File: config.mk
export PLATFORM = ihp-sg13g2
export DESIGN_NAME = spectrum_band_accumulator
export DESIGN_NICKNAME = d
export VERILOG_FILES = /design/src/rtl/spectrum_band_accumulator.sv
export SDC_FILE = /design/constraint.sdc
export NUM_CORES = 1
export LEC_CHECK = 0
export BUFFER_PORTS_ARGS = -buffer_cell sg13g2_buf_2
export CAP_MARGIN = 0
export CORE_MARGIN = 24
export CORE_UTILIZATION = 56
export CTS_CLUSTER_SIZE = 7
export DETAILED_ROUTE_END_ITERATION = 16
export GPL_ROUTABILITY_DRIVEN = 1
export GPL_TIMING_DRIVEN = 0
export PLACE_DENSITY = 0.89
export SETUP_SLACK_MARGIN = 0.5
export SYNTH_ARGS = -nofsm -noshare
export SYNTH_HDL_FRONTEND = slang
export SYNTH_SLANG_ARGS = --single-unit
File: constraint.sdc
create_clock -name clk -period 1.9 [get_ports clk]
set_input_delay 0.285 -clock clk [delete_from_list [all_inputs] [get_ports clk]]
set_output_delay 0.285 -clock clk [all_outputs]
set_load 0.02 [all_outputs]
File: src/rtl/spectrum_band_accumulator.sv
// -----------------------------------------------------------------------------
// spectrum_band_accumulator
//
// Groups the per-bin FFT magnitude stream into 8 bands of (1 << LOG2_BPB)
// consecutive bins. Each band is averaged and saturated to 12 bits. The result
// is then peak-fall smoothed: a rising band jumps straight up, and a falling
// band drops by at most DECAY per frame. All 8 bands are published together
// with a one-cycle valid strobe.
//
// Ports
//   clk                  clock
//   rst_n                asynchronous active-low reset
//   bin_valid            bin_mag / bin_last valid this cycle
//   bin_ready            block accepts a bin (low only during the publish cycle)
//   bin_mag[15:0]        unsigned bin magnitude
//   bin_last             final bin of the FFT frame
//   spectrum_data_packed band k at [12k+11:12k], band 0 = lowest frequency
//   spectrum_valid       one-cycle pulse when spectrum_data_packed was updated
//   frame_err            one-cycle pulse on a short or long frame
// -----------------------------------------------------------------------------
module spectrum_band_accumulator #(
   parameter int LOG2_BPB = 3,
   parameter int DECAY    = 16
) (
   input  logic        clk,
   input  logic        rst_n,
   input  logic        bin_valid,
   output logic        bin_ready,
   input  logic [15:0] bin_mag,
   input  logic        bin_last,
   output logic [95:0] spectrum_data_packed,
   output logic        spectrum_valid,
   output logic        frame_err
);

   localparam int IDX_W  = LOG2_BPB + 3;
   localparam int ACC_W  = 16 + LOG2_BPB;
   localparam int N_BINS = 8 << LOG2_BPB;

   localparam logic [IDX_W-1:0] BAND_MASK = IDX_W'((1 << LOG2_BPB) - 1);
   localparam logic [IDX_W-1:0] LAST_IDX  = IDX_W'(N_BINS - 1);
   localparam logic [ACC_W-1:0] SAT_MAX   = ACC_W'(4095);
   localparam logic [11:0]      DECAY_Q   = 12'(DECAY);

   typedef enum logic [1:0] {
      ST_ACCUM   = 2'd0,
      ST_PUBLISH = 2'd1,
      ST_RESYNC  = 2'd2
   } state_t;

   state_t            state_reg, state_next;
   logic [IDX_W-1:0]  bin_idx_reg;
   logic [ACC_W-1:0]  acc_reg;
   logic              valid_reg;
   logic              err_reg;

   logic              transfer;
   logic              accum_en;
   logic              good_frame;
   logic              short_frame;
   logic              long_frame;
   logic              band_end;
   logic              frame_end;
   logic [2:0]        band_idx;
   logic [ACC_W-1:0]  acc_sum;
   logic [ACC_W-1:0]  avg_full;
   logic [11:0]       avg_sat;

   assign bin_ready = (state_reg != ST_PUBLISH);
   assign transfer  = bin_valid && bin_ready;

   // The accumulator is wide enough for a full band of 0xFFFF bins, so the sum
   // itself never wraps; saturation is applied only to the averaged value.
   assign acc_sum   = acc_reg + ACC_W'(bin_mag);
   assign avg_full  = acc_sum >> LOG2_BPB;
   assign avg_sat   = (avg_full > SAT_MAX) ? 12'hFFF : avg_full[11:0];

   assign band_end  = ((bin_idx_reg & BAND_MASK) == BAND_MASK);
   assign frame_end = (bin_idx_reg == LAST_IDX);
   assign band_idx  = 3'(bin_idx_reg >> LOG2_BPB);

   // ------------------------------------------------------------------ FSM
   always_ff @(posedge clk or negedge rst_n) begin
      if (!rst_n) begin
         state_reg <= ST_ACCUM;
      end else begin
         state_reg <= state_next;
      end
   end

   always_comb begin
      state_next  = state_reg;
      accum_en    = 1'b0;
      good_frame  = 1'b0;
      short_frame = 1'b0;
      long_frame  = 1'b0;
      case (state_reg)
         ST_ACCUM: begin
            if (transfer) begin
               accum_en = 1'b1;
               if (bin_last && frame_end) begin
                  good_frame = 1'b1;
                  state_next = ST_PUBLISH;
               end else if (bin_last) begin
                  short_frame = 1'b1;
               end else if (frame_end) begin
                  // Frame ran past N_BINS: drop everything up to the next bin_last.
                  long_frame = 1'b1;
                  state_next = ST_RESYNC;
               end
            end
         end
         ST_RESYNC: begin
            if (transfer && bin_last) begin
               state_next = ST_ACCUM;
            end
         end
         ST_PUBLISH: begin
            state_next = ST_ACCUM;
         end
         default: begin
            state_next = ST_ACCUM;
         end
      endcase
   end

   // ------------------------------------------------------- bin bookkeeping
   always_ff @(posedge clk or negedge rst_n) begin
      if (!rst_n) begin
         bin_idx_reg <= '0;
         acc_reg     <= '0;
         valid_reg   <= 1'b0;
         err_reg     <= 1'b0;
      end else begin
         err_reg   <= short_frame || long_frame;
         valid_reg <= (state_reg == ST_PUBLISH);

         if (accum_en) begin
            if (band_end || short_frame || long_frame) begin
               acc_reg <= '0;
            end else begin
               acc_reg <= acc_sum;
            end

            if (good_frame || short_frame || long_frame) begin
               bin_idx_reg <= '0;
            end else begin
               bin_idx_reg <= bin_idx_reg + IDX_W'(1);
            end
         end

         if (state_reg == ST_RESYNC && transfer && bin_last) begin
            bin_idx_reg <= '0;
         end
      end
   end

   // ------------------------------------------------- per-band stage + output
   // A short or long frame may leave partially written stage entries behind;
   // that is harmless because every good frame rewrites all 8 entries before
   // it reaches PUBLISH.
   generate
      for (genvar gi = 0; gi < 8; gi++) begin : gen_band
         logic [11:0] stage_reg;
         logic [11:0] field_reg;
         logic [11:0] field_decayed;
         logic [11:0] field_next;

         always_ff @(posedge clk or negedge rst_n) begin
            if (!rst_n) begin
               stage_reg <= '0;
            end else if (accum_en && band_end && band_idx == 3'(gi)) begin
               stage_reg <= avg_sat;
            end
         end

         // old - DECAY, floored at zero so a small value can never wrap high.
         assign field_decayed = (field_reg > DECAY_Q) ? (field_reg - DECAY_Q) : 12'd0;

         always_comb begin
            field_next = stage_reg;
            if (stage_reg < field_reg && field_decayed > stage_reg) begin
               field_next = field_decayed;
            end
         end

         always_ff @(posedge clk or negedge rst_n) begin
            if (!rst_n) begin
               field_reg <= '0;
            end else if (state_reg == ST_PUBLISH) begin
               field_reg <= field_next;
            end
         end

         assign spectrum_data_packed[12*gi +: 12] = field_reg;
      end
   endgenerate

   assign spectrum_valid = valid_reg;
   assign frame_err      = err_reg;

endmodule

File: ihp-sg13g2_excerpts/config.mk
# Some lines of ihp-sg13g2/config.mk
# A value set with ?= is a default, which the design's own settings replace.
export DONT_USE_CELLS += \
sg13g2_lgcp_1 \
sg13g2_sighold \
sg13g2_slgcp_1 \
sg13g2_dfrbp_2
export CORE_MARGIN ?= 17.5
export PLACE_DENSITY ?= 0.65
export MIN_ROUTING_LAYER    ?= Metal2
export MAX_ROUTING_LAYER    ?= Metal5
File: ihp-sg13g2_excerpts/tech.lef
# Some lines of ihp-sg13g2/lef/sg13g2_tech.lef
LAYER Metal2
  TYPE ROUTING ;
  DIRECTION VERTICAL ;
  PITCH 0.48 ;
  WIDTH 0.20 ;
END Metal2
LAYER Metal3
  TYPE ROUTING ;
  DIRECTION HORIZONTAL ;
  PITCH 0.42 ;
  WIDTH 0.20 ;
END Metal3
LAYER Metal4
  TYPE ROUTING ;
  DIRECTION VERTICAL ;
  PITCH 0.48 ;
  WIDTH 0.20 ;
END Metal4
LAYER Metal5
  TYPE ROUTING ;
  DIRECTION HORIZONTAL ;
  PITCH 0.42 ;
  WIDTH 0.20 ;
END Metal5
# Some lines of ihp-sg13g2/lef/sg13g2_stdcell.lef
SITE CoreSite
  CLASS CORE ;
  SIZE 0.48 BY 3.78 ;
END CoreSite
File: ihp-sg13g2_excerpts/setRC.tcl
# Some lines of ihp-sg13g2/setRC.tcl
# Resistance in kohm and capacitance in pF, per um of wire. Final timing uses extracted values instead.
set_layer_rc -layer Metal2 -resistance 2.53519E-03 -capacitance 1.69121E-04
set_layer_rc -layer Metal3 -resistance 1.54329E-03 -capacitance 1.82832E-04
set_layer_rc -layer Metal4 -resistance 6.31424E-04 -capacitance 1.66454E-04
set_layer_rc -layer Metal5 -resistance 6.84051E-04 -capacitance 8.57431E-05
set_wire_rc -signal -resistance 2.07259E-03 -capacitance 1.73072E-04
set_wire_rc -clock -resistance 2.48603E-03 -capacitance 1.44812E-04
File: ihp-sg13g2_excerpts/cells.lib
/* Parts of the Liberty data used for synthesis and timing (excerpt, values as in the source). It
   holds, for a selection of cell families, the type with the most total area after synthesis (run
   1). Some cells of the worst setup path after layout (run 1) are included. Delay tables are given
   for some arcs of that path, cut to the rows and columns near its slews and loads. Of an arc's
   conditions, only those that set its delay on the path are kept. Everything else is left out. */
/* ihp-sg13g2/lib/sg13g2_stdcell_typ_1p20V_25C.lib */
library (sg13g2_stdcell_typ_1p20V_25C) {
  delay_model : table_lookup;
  capacitive_load_unit (1,pf);
  leakage_power_unit : "1pW";
  time_unit : "1ns";
  voltage_unit : "1V";
  nom_temperature : 25;
  nom_voltage : 1.2;
  operating_conditions (sg13g2_stdcell_typ_1p20V_25C) {
    process : 1;
    temperature : 25;
    voltage : 1.2;
  }
  lu_table_template (TIMING_DELAY_7x7ds1) {
    variable_1 : input_net_transition;
    variable_2 : total_output_net_capacitance;
  }
  cell (sg13g2_buf_16) {
    area : 45.36;
    pin (X) {
      direction : "output";
      function : "A";
      timing () {
        related_pin : "A";
        timing_sense : positive_unate;
        timing_type : combinational;
        cell_fall (TIMING_DELAY_7x7ds1) {
          index_1 ("0.0186, 0.0966");
          index_2 ("0.001, 0.3744");
          values ( \
            "0.0631229, 0.12956", \
            "0.100157, 0.167888" \
          );
        }
      }
    }
    pin (A) {
      direction : "input";
      capacitance : 0.0170499;
    }
  }
  cell (sg13g2_dfrbpq_1) {
    area : 48.9888;
    cell_leakage_power : 510.516;
    pin (Q) {
      direction : "output";
      function : "IQ";
    }
    pin (CLK) {
      direction : "input";
      capacitance : 0.00276968;
    }
    pin (D) {
      direction : "input";
      capacitance : 0.00141962;
    }
    pin (RESET_B) {
      direction : "input";
      capacitance : 0.00508666;
    }
    ff (IQ,IQN) {
      clear : "RESET_B'";
      clocked_on : "CLK";
      next_state : "D";
    }
  }
  cell (sg13g2_dfrbpq_2) {
    area : 50.8032;
    pin (Q) {
      direction : "output";
      function : "IQ";
      timing () {
        related_pin : "CLK";
        timing_sense : non_unate;
        timing_type : rising_edge;
        cell_fall (TIMING_DELAY_7x7ds1) {
          index_1 ("0.0186, 0.0966, 0.174");
          index_2 ("0.001, 0.0468");
          values ( \
            "0.166796, 0.229169", \
            "0.204373, 0.266674", \
            "0.229688, 0.291984" \
          );
        }
      }
    }
    pin (CLK) {
      direction : "input";
      capacitance : 0.00277906;
    }
    pin (D) {
      direction : "input";
      capacitance : 0.00142328;
    }
    pin (RESET_B) {
      direction : "input";
      capacitance : 0.00513072;
    }
    ff (IQ,IQN) {
      clear : "RESET_B'";
      clocked_on : "CLK";
      next_state : "D";
    }
  }
  cell (sg13g2_mux2_1) {
    area : 18.144;
    cell_leakage_power : 246.339;
    pin (X) {
      direction : "output";
      function : "(!S*A0)+(S*A1)";
    }
    pin (A0) {
      direction : "input";
      capacitance : 0.00278055;
    }
    pin (A1) {
      direction : "input";
      capacitance : 0.00288461;
    }
    pin (S) {
      direction : "input";
      capacitance : 0.00505031;
    }
  }
  cell (sg13g2_nor2_1) {
    area : 7.2576;
    cell_leakage_power : 82.9235;
    pin (Y) {
      direction : "output";
      function : "!(A+B)";
    }
    pin (A) {
      direction : "input";
      capacitance : 0.00304068;
    }
    pin (B) {
      direction : "input";
      capacitance : 0.00291906;
    }
  }
  cell (sg13g2_o21ai_1) {
    area : 9.072;
    cell_leakage_power : 126.64;
    pin (Y) {
      direction : "output";
      function : "!((A1+A2)*B1)";
      timing () {
        related_pin : "A2";
        timing_sense : negative_unate;
        timing_type : combinational;
        cell_rise (TIMING_DELAY_7x7ds1) {
          index_1 ("0.0186, 0.0966, 0.174");
          index_2 ("0.001, 0.0234");
          values ( \
            "0.0584838, 0.216364", \
            "0.0878974, 0.251992", \
            "0.108542, 0.286795" \
          );
        }
      }
    }
    pin (A1) {
      direction : "input";
      capacitance : 0.00337155;
    }
    pin (A2) {
      direction : "input";
      capacitance : 0.0033406;
    }
    pin (B1) {
      direction : "input";
      capacitance : 0.00320963;
    }
  }
  cell (sg13g2_xor2_1) {
    area : 14.5152;
    pin (X) {
      direction : "output";
      function : "(A^B)";
      timing () {
        related_pin : "B";
        timing_sense : positive_unate;
        timing_type : combinational;
        when : "!A";
        cell_fall (TIMING_DELAY_7x7ds1) {
          index_1 ("0.0186, 0.0966");
          index_2 ("0.001, 0.0234");
          values ( \
            "0.0809645, 0.141876", \
            "0.112178, 0.174534" \
          );
        }
      }
    }
    pin (A) {
      direction : "input";
      capacitance : 0.00574527;
    }
    pin (B) {
      direction : "input";
      capacitance : 0.00513561;
    }
  }
}
# ---- The excerpt's cells in the synthesized netlist (run 1)
# cell count area_um2
set synth_cell_usage {}
lappend synth_cell_usage {dfrbpq_1 221 10826.5}
lappend synth_cell_usage {o21ai_1 190 1723.7}
lappend synth_cell_usage {nor2_1 220 1596.7}
lappend synth_cell_usage {mux2_1 70 1270.1}
lappend synth_cell_usage {xor2_1 18 261.3}
lappend synth_cell_usage {buf_16 2 90.7}
lappend synth_cell_usage {{other types (33)} 1309 13165.8}
lappend synth_cell_usage {{all cells} 2030 28934.7}

# ---- Slew, load and delay along the final worst setup path (run 1)
# With extracted wires. A load is pins plus wire; the timer also models wire resistance, so a delay can differ from the table's value at that load.
dict set report layout_launch {
  path_type {reg-to-reg}
  launch_clock_arrival_ns 0.2906
}
# cell arc edges wire_delay_in_ns input_slew_ns fanout load_cap_pF arc_delay_ns
set layout_arcs {}
lappend layout_arcs {dfrbpq_2 {CLK to Q} {rise to fall} 0.0000 0.0249 1 0.0178 0.1927}
lappend layout_arcs {buf_16 {A to X} {fall to fall} 0.0002 0.0401 2 0.0135 0.0755}
lappend layout_arcs {a22oi_1 {B1 to Y} {fall to rise} 0.0003 0.0193 2 0.0090 0.1043}
lappend layout_arcs {buf_1 {A to X} {rise to rise} 0.0001 0.1102 1 0.0066 0.1032}
lappend layout_arcs {buf_1 {A to X} {rise to rise} 0.0001 0.0387 1 0.0067 0.0749}
lappend layout_arcs {buf_1 {A to X} {rise to rise} 0.0001 0.0367 1 0.0061 0.0724}
lappend layout_arcs {buf_1 {A to X} {rise to rise} 0.0001 0.0344 1 0.0036 0.0641}
lappend layout_arcs {buf_1 {A to X} {rise to rise} 0.0000 0.0251 1 0.0041 0.0616}
lappend layout_arcs {buf_1 {A to X} {rise to rise} 0.0000 0.0266 1 0.0040 0.0618}
lappend layout_arcs {buf_2 {A to X} {rise to rise} 0.0000 0.0260 1 0.0138 0.0792}
lappend layout_arcs {buf_8 {A to X} {rise to rise} 0.0003 0.0387 1 0.0201 0.0730}
lappend layout_arcs {buf_8 {A to X} {rise to rise} 0.0006 0.0241 1 0.0054 0.0602}
lappend layout_arcs {{[... 7 more ...]} n/a n/a n/a n/a n/a n/a n/a}
lappend layout_arcs {buf_1 {A to X} {rise to rise} 0.0000 0.0258 1 0.0054 0.0655}
lappend layout_arcs {buf_1 {A to X} {rise to rise} 0.0001 0.0312 1 0.0042 0.0644}
lappend layout_arcs {buf_1 {A to X} {rise to rise} 0.0000 0.0271 1 0.0051 0.0654}
lappend layout_arcs {buf_1 {A to X} {rise to rise} 0.0001 0.0303 1 0.0073 0.0733}
lappend layout_arcs {buf_1 {A to X} {rise to rise} 0.0001 0.0390 1 0.0051 0.0705}
lappend layout_arcs {buf_1 {A to X} {rise to rise} 0.0001 0.0308 1 0.0038 0.0631}
lappend layout_arcs {buf_2 {A to X} {rise to rise} 0.0000 0.0256 1 0.0093 0.0722}
lappend layout_arcs {nor2_2 {B to Y} {rise to fall} 0.0001 0.0303 1 0.0077 0.0319}
lappend layout_arcs {xor2_1 {B to X} {fall to fall} 0.0001 0.0426 2 0.0131 0.1236}
lappend layout_arcs {o21ai_1 {A2 to Y} {fall to rise} 0.0002 0.0953 1 0.0102 0.1544}
lappend layout_arcs {nand2_1 {B to Y} {rise to fall} 0.0002 0.1373 1 0.0090 0.1078}
lappend layout_arcs {o21ai_1 {B1 to Y} {fall to rise} 0.0001 0.0728 1 0.0020 0.0468}
dict set report layout_capture {
  arrival_time_ns 2.7139
  required_time_ns 2.0668
  setup_slack_ns -0.6470
}

==> out/metrics.yaml, run 1 <==
die:
  fp.dieW_um: 275
  die_h_um: 275
  ioPinCount: 119
  taps: 0
  num_rows: 59
  dieArea_um2: 75800
  core-area_um2: 50600
  start_util_pct: 57.2
power_and_ir_drop:
  combPwrFrac_pct: 15.0
  internal_power_uw: 10400
  pwr-share-seq_pct: 50.7
  power_switching_uw: 2860
  power.total_uw: 13200
  clkPwrFrac_pct: 34.3
  p_per_area_nw_per_um2: 347
  cellLeakagePower_uw: 1.22
  peakVddDrop_v: 0.0123
  switching_share_pct: 21.6
cts:
  cts_root_buf: "buf_8"
  cts_tree: "built"
  clkTransAtPathRegs_ps: 30
  insertion_delay_ps: 300
  max-clock-path-buffers: 3
  cts_buffers: 41
  cts_hold_buf: 0
  cts.sink_count: 221
  h-tree-depth: 3
outcome:
  status: "complete, but fails checks"
  violations: "setup timing"
critical_path:
  cpPeakStageDelay_ps: 190
  crit_type: "reg -> reg"
  crit_slowest_cell: "dfrbpq_2"
  reg2reg_depth: 30
  arrival_ps: 2710
  worst_setup_path_start_kind: "flip-flop"
  cp-end-kind: "flip-flop"
  crit_path_frequent_cell: "buf_1"
  required_ps: 2070
  cp_max_fo: 2
min_path:
  hp-class: "in -> reg"
  worstHoldPathCells: 2
job:
  maxCapViolations: 0
logic_synthesis:
  avgSynthCellArea_um2: 14.3
  yosys_warnings: 1
  synth_area_um2: 28900
  ys_seq_elements: 221
  synth_fp_nets: 2050
  syn_inst: 2030
  synth_top_area_share_pct: 37.4
  netlist_top_cells_area: "dfrbpq_1 (37%), o21ai_1 (6.0%), nor2_1 (5.5%)"
  yosys.area.top_type: "dfrbpq_1"
  synth_cell_type_count: 39
  yosysSeqAreaShare_pct: 37.4
drt:
  wirelength_metal2_um: 40300
  vias: 19500
  antenna_left: 0
  routed_wl_um: 93700
  vias_per_cell: 7.51
  drt_iter0_drc: 2235
  metal4_wirelength_um: 18400
  first_pass_iters: 5
  metal3_length_um: 34500
  drcViolationCount: 0
  post_drt_wl_per_cell_um: 36.2
  top_layer: "Metal5"
place:
  hpwl_um: 50900
  dp_cells: 2262
  port-buffer-count: 107
  gp_congestion: 0.503
  dpl_cell_area_um2: 31500
global_routing:
  grt_pass1_wl_um: 124000
  grt_use_total_pct: 13.9
  grt_max_degree: 9
  grt_pass1_vias: 16700
  antenna_found_initial: 0
  grt-ovfl-total: 0
sta:
  drv_fanout: 0
  rsz0062_at_grt: "yes"
  fmax_ghz: 0.393
  finalClockSkew_ps: 13.6
  final-setup-viol-count: 182
  hold_violations: 0
  period_needed_ps: 2550
  worst_slack_ps: -647
  tightest_slew_ps: 330
  maxSlewHeadroom_pct: 86.8
  drv_slew: 0
  period_share_pct: 134
final_layout:
  nets: 2594
  insertedDiodeCount: 0
  syn2layout_area_growth_pct: 31.7
  fin_cells: 2591
  post-route-util_pct: 75.3
  drive_gt1_share_pct: 27.2
  stdcell_area_um2: 38100
==> area by class of cell <==
class	count	area [um2]
sequential	221	10900
multi-input combinational	1418	15200
buffer	277	3780
timing repair buffer	501	5750
clock buffer	60	1820
fill	1795	12500
inverter	114	626
==> kinds of logic after synthesis <==
logic type	count (synthesis)	share of synthesized area, %
muxes	71	4.46
xor gates and xnor gates	55	2.76
DFF	221	37.4
and+or+nand+nor	755	23.4
buffers and inverters	391	11.9
AOI/OAI and AO/OA	537	20.0
==> final timing paths <==
kind                            start                         to  slack [ps]
min reg2reg                acc_reg[1]                 acc_reg[1]         330
max in group asynchronous       rst_n  gen_band[6].stage_reg[10]         610
max reg2reg                acc_reg[0]                 acc_reg[2]        -650
min in group asynchronous       rst_n   gen_band[2].stage_reg[3]         500
max                        acc_reg[0]                 acc_reg[2]        -650
min                         bin_valid               state_reg[1]         140
==> stage by stage <==
stage / setup WS, ps / hold WS, ps / setup TNS (ps)
6_report: -647 / 136 / -61830
3_3_place_gp: -1330 / 302 / -303360
2_1_floorplan: -41.8 / 283 / -136
4_1_cts: -328 / 118 / -28800
5_1_grt: -767 / 121 / -82230
3_5_place_dp: -621 / 309 / -73100
==> synthesized netlist by cell type, drive strengths merged <==
cell type and instances:
buf 277, nor2 233, dfrbpq 221, a21oi 195
o21ai 190, nand2 128, inv 114, a22oi 83
mux2 71, nand2b 61, nand3 56, nor3 54
and2 43, nor4 43, nor2b 41, xnor2 37
a221oi 36, a21o 33, or2 24, nand3b 19
xor2 18, or4 15, nand4 14, and3 12
or3 10, and4 2
==> critical path, delay by kind of cell (launching register included) <==
kind / cells / cell delay (ps)
buffers and inverters: 24 / 1640
flip-flops: 1 / 190
XOR/XNOR: 1 / 120
AND/OR/NAND/NOR: 2 / 140
AO/OA/AOI/OAI: 3 / 300
==> power by group through the flow <==
stage                     sequential (uW)  combinational (uW)  clock, uW
after floorplan                      6730                1140          0
after global placement               6780                1520          0
after detailed placement             6750                1610          0
after CTS                            6700                1750       4430
after global routing                 6720                2100       4680
final                                6710                1980       4540
==> routing by layer <==
layer	vias to the layer above	track usage, %
Metal5	-	0
Metal4	93	3.65
Metal3	2208	18.3
Metal2	8984	35.8
Metal1	8170	-
==> cell usage in the layout (no fill, tap or decap), drive strengths merged <==
| master | Yosys | layout |
|---|---|---|
| a21o | 33 | 33 |
| a21oi | 195 | 195 |
| a221oi | 36 | 36 |
| a22oi | 83 | 83 |
| and2 | 43 | 43 |
| and3 | 12 | 12 |
| and4 | 2 | 2 |
| buf | 277 | 838 |
| dfrbpq | 221 | 221 |
| inv | 114 | 114 |
| mux2 | 71 | 71 |
| nand2 | 128 | 128 |
| nand2b | 61 | 61 |
| nand3 | 56 | 56 |
| nand3b | 19 | 19 |
| nand4 | 14 | 14 |
| nor2 | 233 | 233 |
| nor2b | 41 | 41 |
| nor3 | 54 | 54 |
| nor4 | 43 | 43 |
| o21ai | 190 | 190 |
| or2 | 24 | 24 |
| or3 | 10 | 10 |
| or4 | 15 | 15 |
| xnor2 | 37 | 37 |
| xor2 | 18 | 18 |
==> timing repair <==
item	in CTS	in global routing
endpoints found under the setup margin	216	219
setup buffers	204	65
resized for setup	258	128
pin swaps	144	100
(Power assumes the default switching activity.)
==> run 2, diff against run 1 <==
==> constraint.sdc (replaced) <==
create_clock -name clk -period 1.9 [get_ports clk]
set_input_delay 0.285 -clock clk [delete_from_list [all_inputs] [get_ports clk]]
set_output_delay 0.285 -clock clk [all_outputs]
set_load 0.01 [all_outputs]
==> run 2 against run 1 <==
  * The flow still finishes with violations (setup timing)
  * Clock power is essentially flat
  * Sequential share of layout area grew 0.30 points
  * Wire length shrank 2.5%
  * Cell count shrank 1.9%
  * Non-clock buffer count shrank 47
  * First-iteration DRC count shrank 4.4%
  * Clock-buffer cell count shrank 1
  * Hold slack gained 5.0 ps
  * Clock skew grew 8.5 ps
  * Global-route usage shrank 0.49 points
  * Total power shrank 1.1%
  * Largest power group unchanged
==> out/metrics.yaml, run 2 (same netlist as run 1, synthesis figures left out) <==
global_routing:
  grt_max_degree: 9
  antenna_found_initial: 0
  grt-ovfl-total: 0
  grt_pass1_wl_um: 120000
  grt_use_total_pct: 13.4
  grt_pass1_vias: 16400
critical_path:
  cp_max_fo: 8
  cp-end-kind: "flip-flop"
  arrival_ps: 2480
  worst_setup_path_start_kind: "flip-flop"
  required_ps: 2070
  crit_type: "reg -> reg"
sta:
  tightest_slew_ps: 386
  rsz0062_at_grt: "yes"
  maxSlewHeadroom_pct: 84.6
  finalClockSkew_ps: 22.1
  final-setup-viol-count: 185
  period_share_pct: 122
  fin_setup_tns_ps: -46460
  drv_slew: 0
  fmax_ghz: 0.432
  period_needed_ps: 2320
  drv_fanout: 0
  hold_violations: 0
  worst_slack_ps: -416
power_and_ir_drop:
  peakVddDrop_v: 0.0142
  p_per_area_nw_per_um2: 347
  cellLeakagePower_uw: 1.22
  power.total_uw: 13100
drt:
  vias: 18900
  drt_iter0_drc: 2137
  post_drt_wl_per_cell_um: 35.9
  routed_wl_um: 91300
  vias_per_cell: 7.45
  first_pass_iters: 7
  drcViolationCount: 0
  antenna_left: 0
job:
  maxCapViolations: 0
die:
  taps: 0
  ioPinCount: 119
  dieArea_um2: 75800
  core-area_um2: 50600
  die_h_um: 275
  fp.dieW_um: 275
  num_rows: 59
  start_util_pct: 57.2
min_path:
  hp-class: "in -> reg"
final_layout:
  final_common_cell: "buf_1"
  final_cell_mix: "buf_1 (374), nor2_1 (202), dfrbpq_1 (192), o21ai_1 (190), buf_2 (190)"
  stdcell_area_um2: 37700
  drive_gt1_share_pct: 26.5
  insertedDiodeCount: 0
  nets: 2547
  syn2layout_area_growth_pct: 30.2
  post-route-util_pct: 74.4
place:
  gp_congestion: 0.518
  hpwl_um: 52000
  port-buffer-count: 107
  dpl_cell_area_um2: 31500
cts:
  cts_tree: "built"
  cts_buffers: 41
  clkTransAtPathRegs_ps: 30
  h-tree-depth: 3
  insertion_delay_ps: 310
  max-clock-path-buffers: 3
  cts.sink_count: 221
  cts_hold_buf: 0
  cts_root_buf: "buf_8"
outcome:
  status: "complete, but fails checks"
  violations: "setup timing"
==> run 2: cell count changes in the layout (fill, tap and decap cells not counted), sizes merged <==
cell | before | now
buf | 838 | 790
==> run 2: worst paths after layout <==
check                                               from                        to  slack, ps  cells after the start
worst max-delay path            gen_band[7].field_reg[9]  gen_band[7].field_reg[9]       -420                     20
min in group asynchronous                          rst_n  gen_band[6].field_reg[7]        490                      2
max in group asynchronous                          rst_n  gen_band[4].stage_reg[8]        560                      5
worst min-delay path                           bin_valid              state_reg[1]        140                      2
worst min register to register  gen_band[1].stage_reg[0]  gen_band[1].field_reg[0]        330                      1
worst max register to register  gen_band[7].field_reg[9]  gen_band[7].field_reg[9]       -420                     20
==> run 2: power breakdown <==
part / switching [uW] / internal [uW] / total, uW
clock: 1590 / 2930 / 4520
sequential: 86.1 / 6620 / 6710
combinational: 1130 / 732 / 1860
total: 2800 / 10300 / 13100
==> run 2: per-layer routing <==
metal   vias to the layer above  global-route usage, %  routed length [um]
Metal1                     8087                      -                   -
Metal2                     8805                   34.3               40700
Metal3                     1950                   18.6               34800
Metal4                      101                   2.56               15400
Metal5                        -                      0                 451
==> run 2: cell type report <==
cell class                      instances  area (um2)
Fill cell                            1895       13000
Clock buffer                           59        1810
Sequential cell                       221       10900
Inverter                              114         628
Timing Repair Buffer                  454        5400
Multi-Input combinational cell       1418       15200
Buffer                                277        3730
==> run 2: repair_timing <==
| action | 4_1_cts | 5_1_grt |
|---|---|---|
| gates resized for setup | 231 | 132 |
| endpoints found under the hold margin | 0 | 0 |
| setup endpoints to repair | 217 | 227 |
| pin swaps | 131 | 132 |
| gates cloned | 0 | 0 |
| setup buffers | 144 | 78 |
==> run 2: per-stage QoR <==
stage / hold slack, ps / std cells / worst slack, ps
after floorplan: 283 / 2030 / -21.2
after global placement: 302 / 2137 / -1350
after detailed placement: 304 / 2262 / -611
after CTS: 117 / 2465 / -230
after global routing: 107 / 2543 / -497
final: 141 / 2543 / -416
==> run 2: worst max-delay path, cell delays in order, from the launching register on <==
cell	delay [ps]
dfrbpq_2	190
buf_8	80
buf_16	70
nor4_2	180
nand2_2	110
buf_1	90
buf_1	70
or2_1	100
buf_2	90
buf_8	80
buf_16	70
o21ai_1	40
a22oi_1	90
nor4_2	180
and3_1	160
a221oi_1	50
buf_4	120
buf_8	80
buf_16	70
nand3b_1	150
nand3_1	100
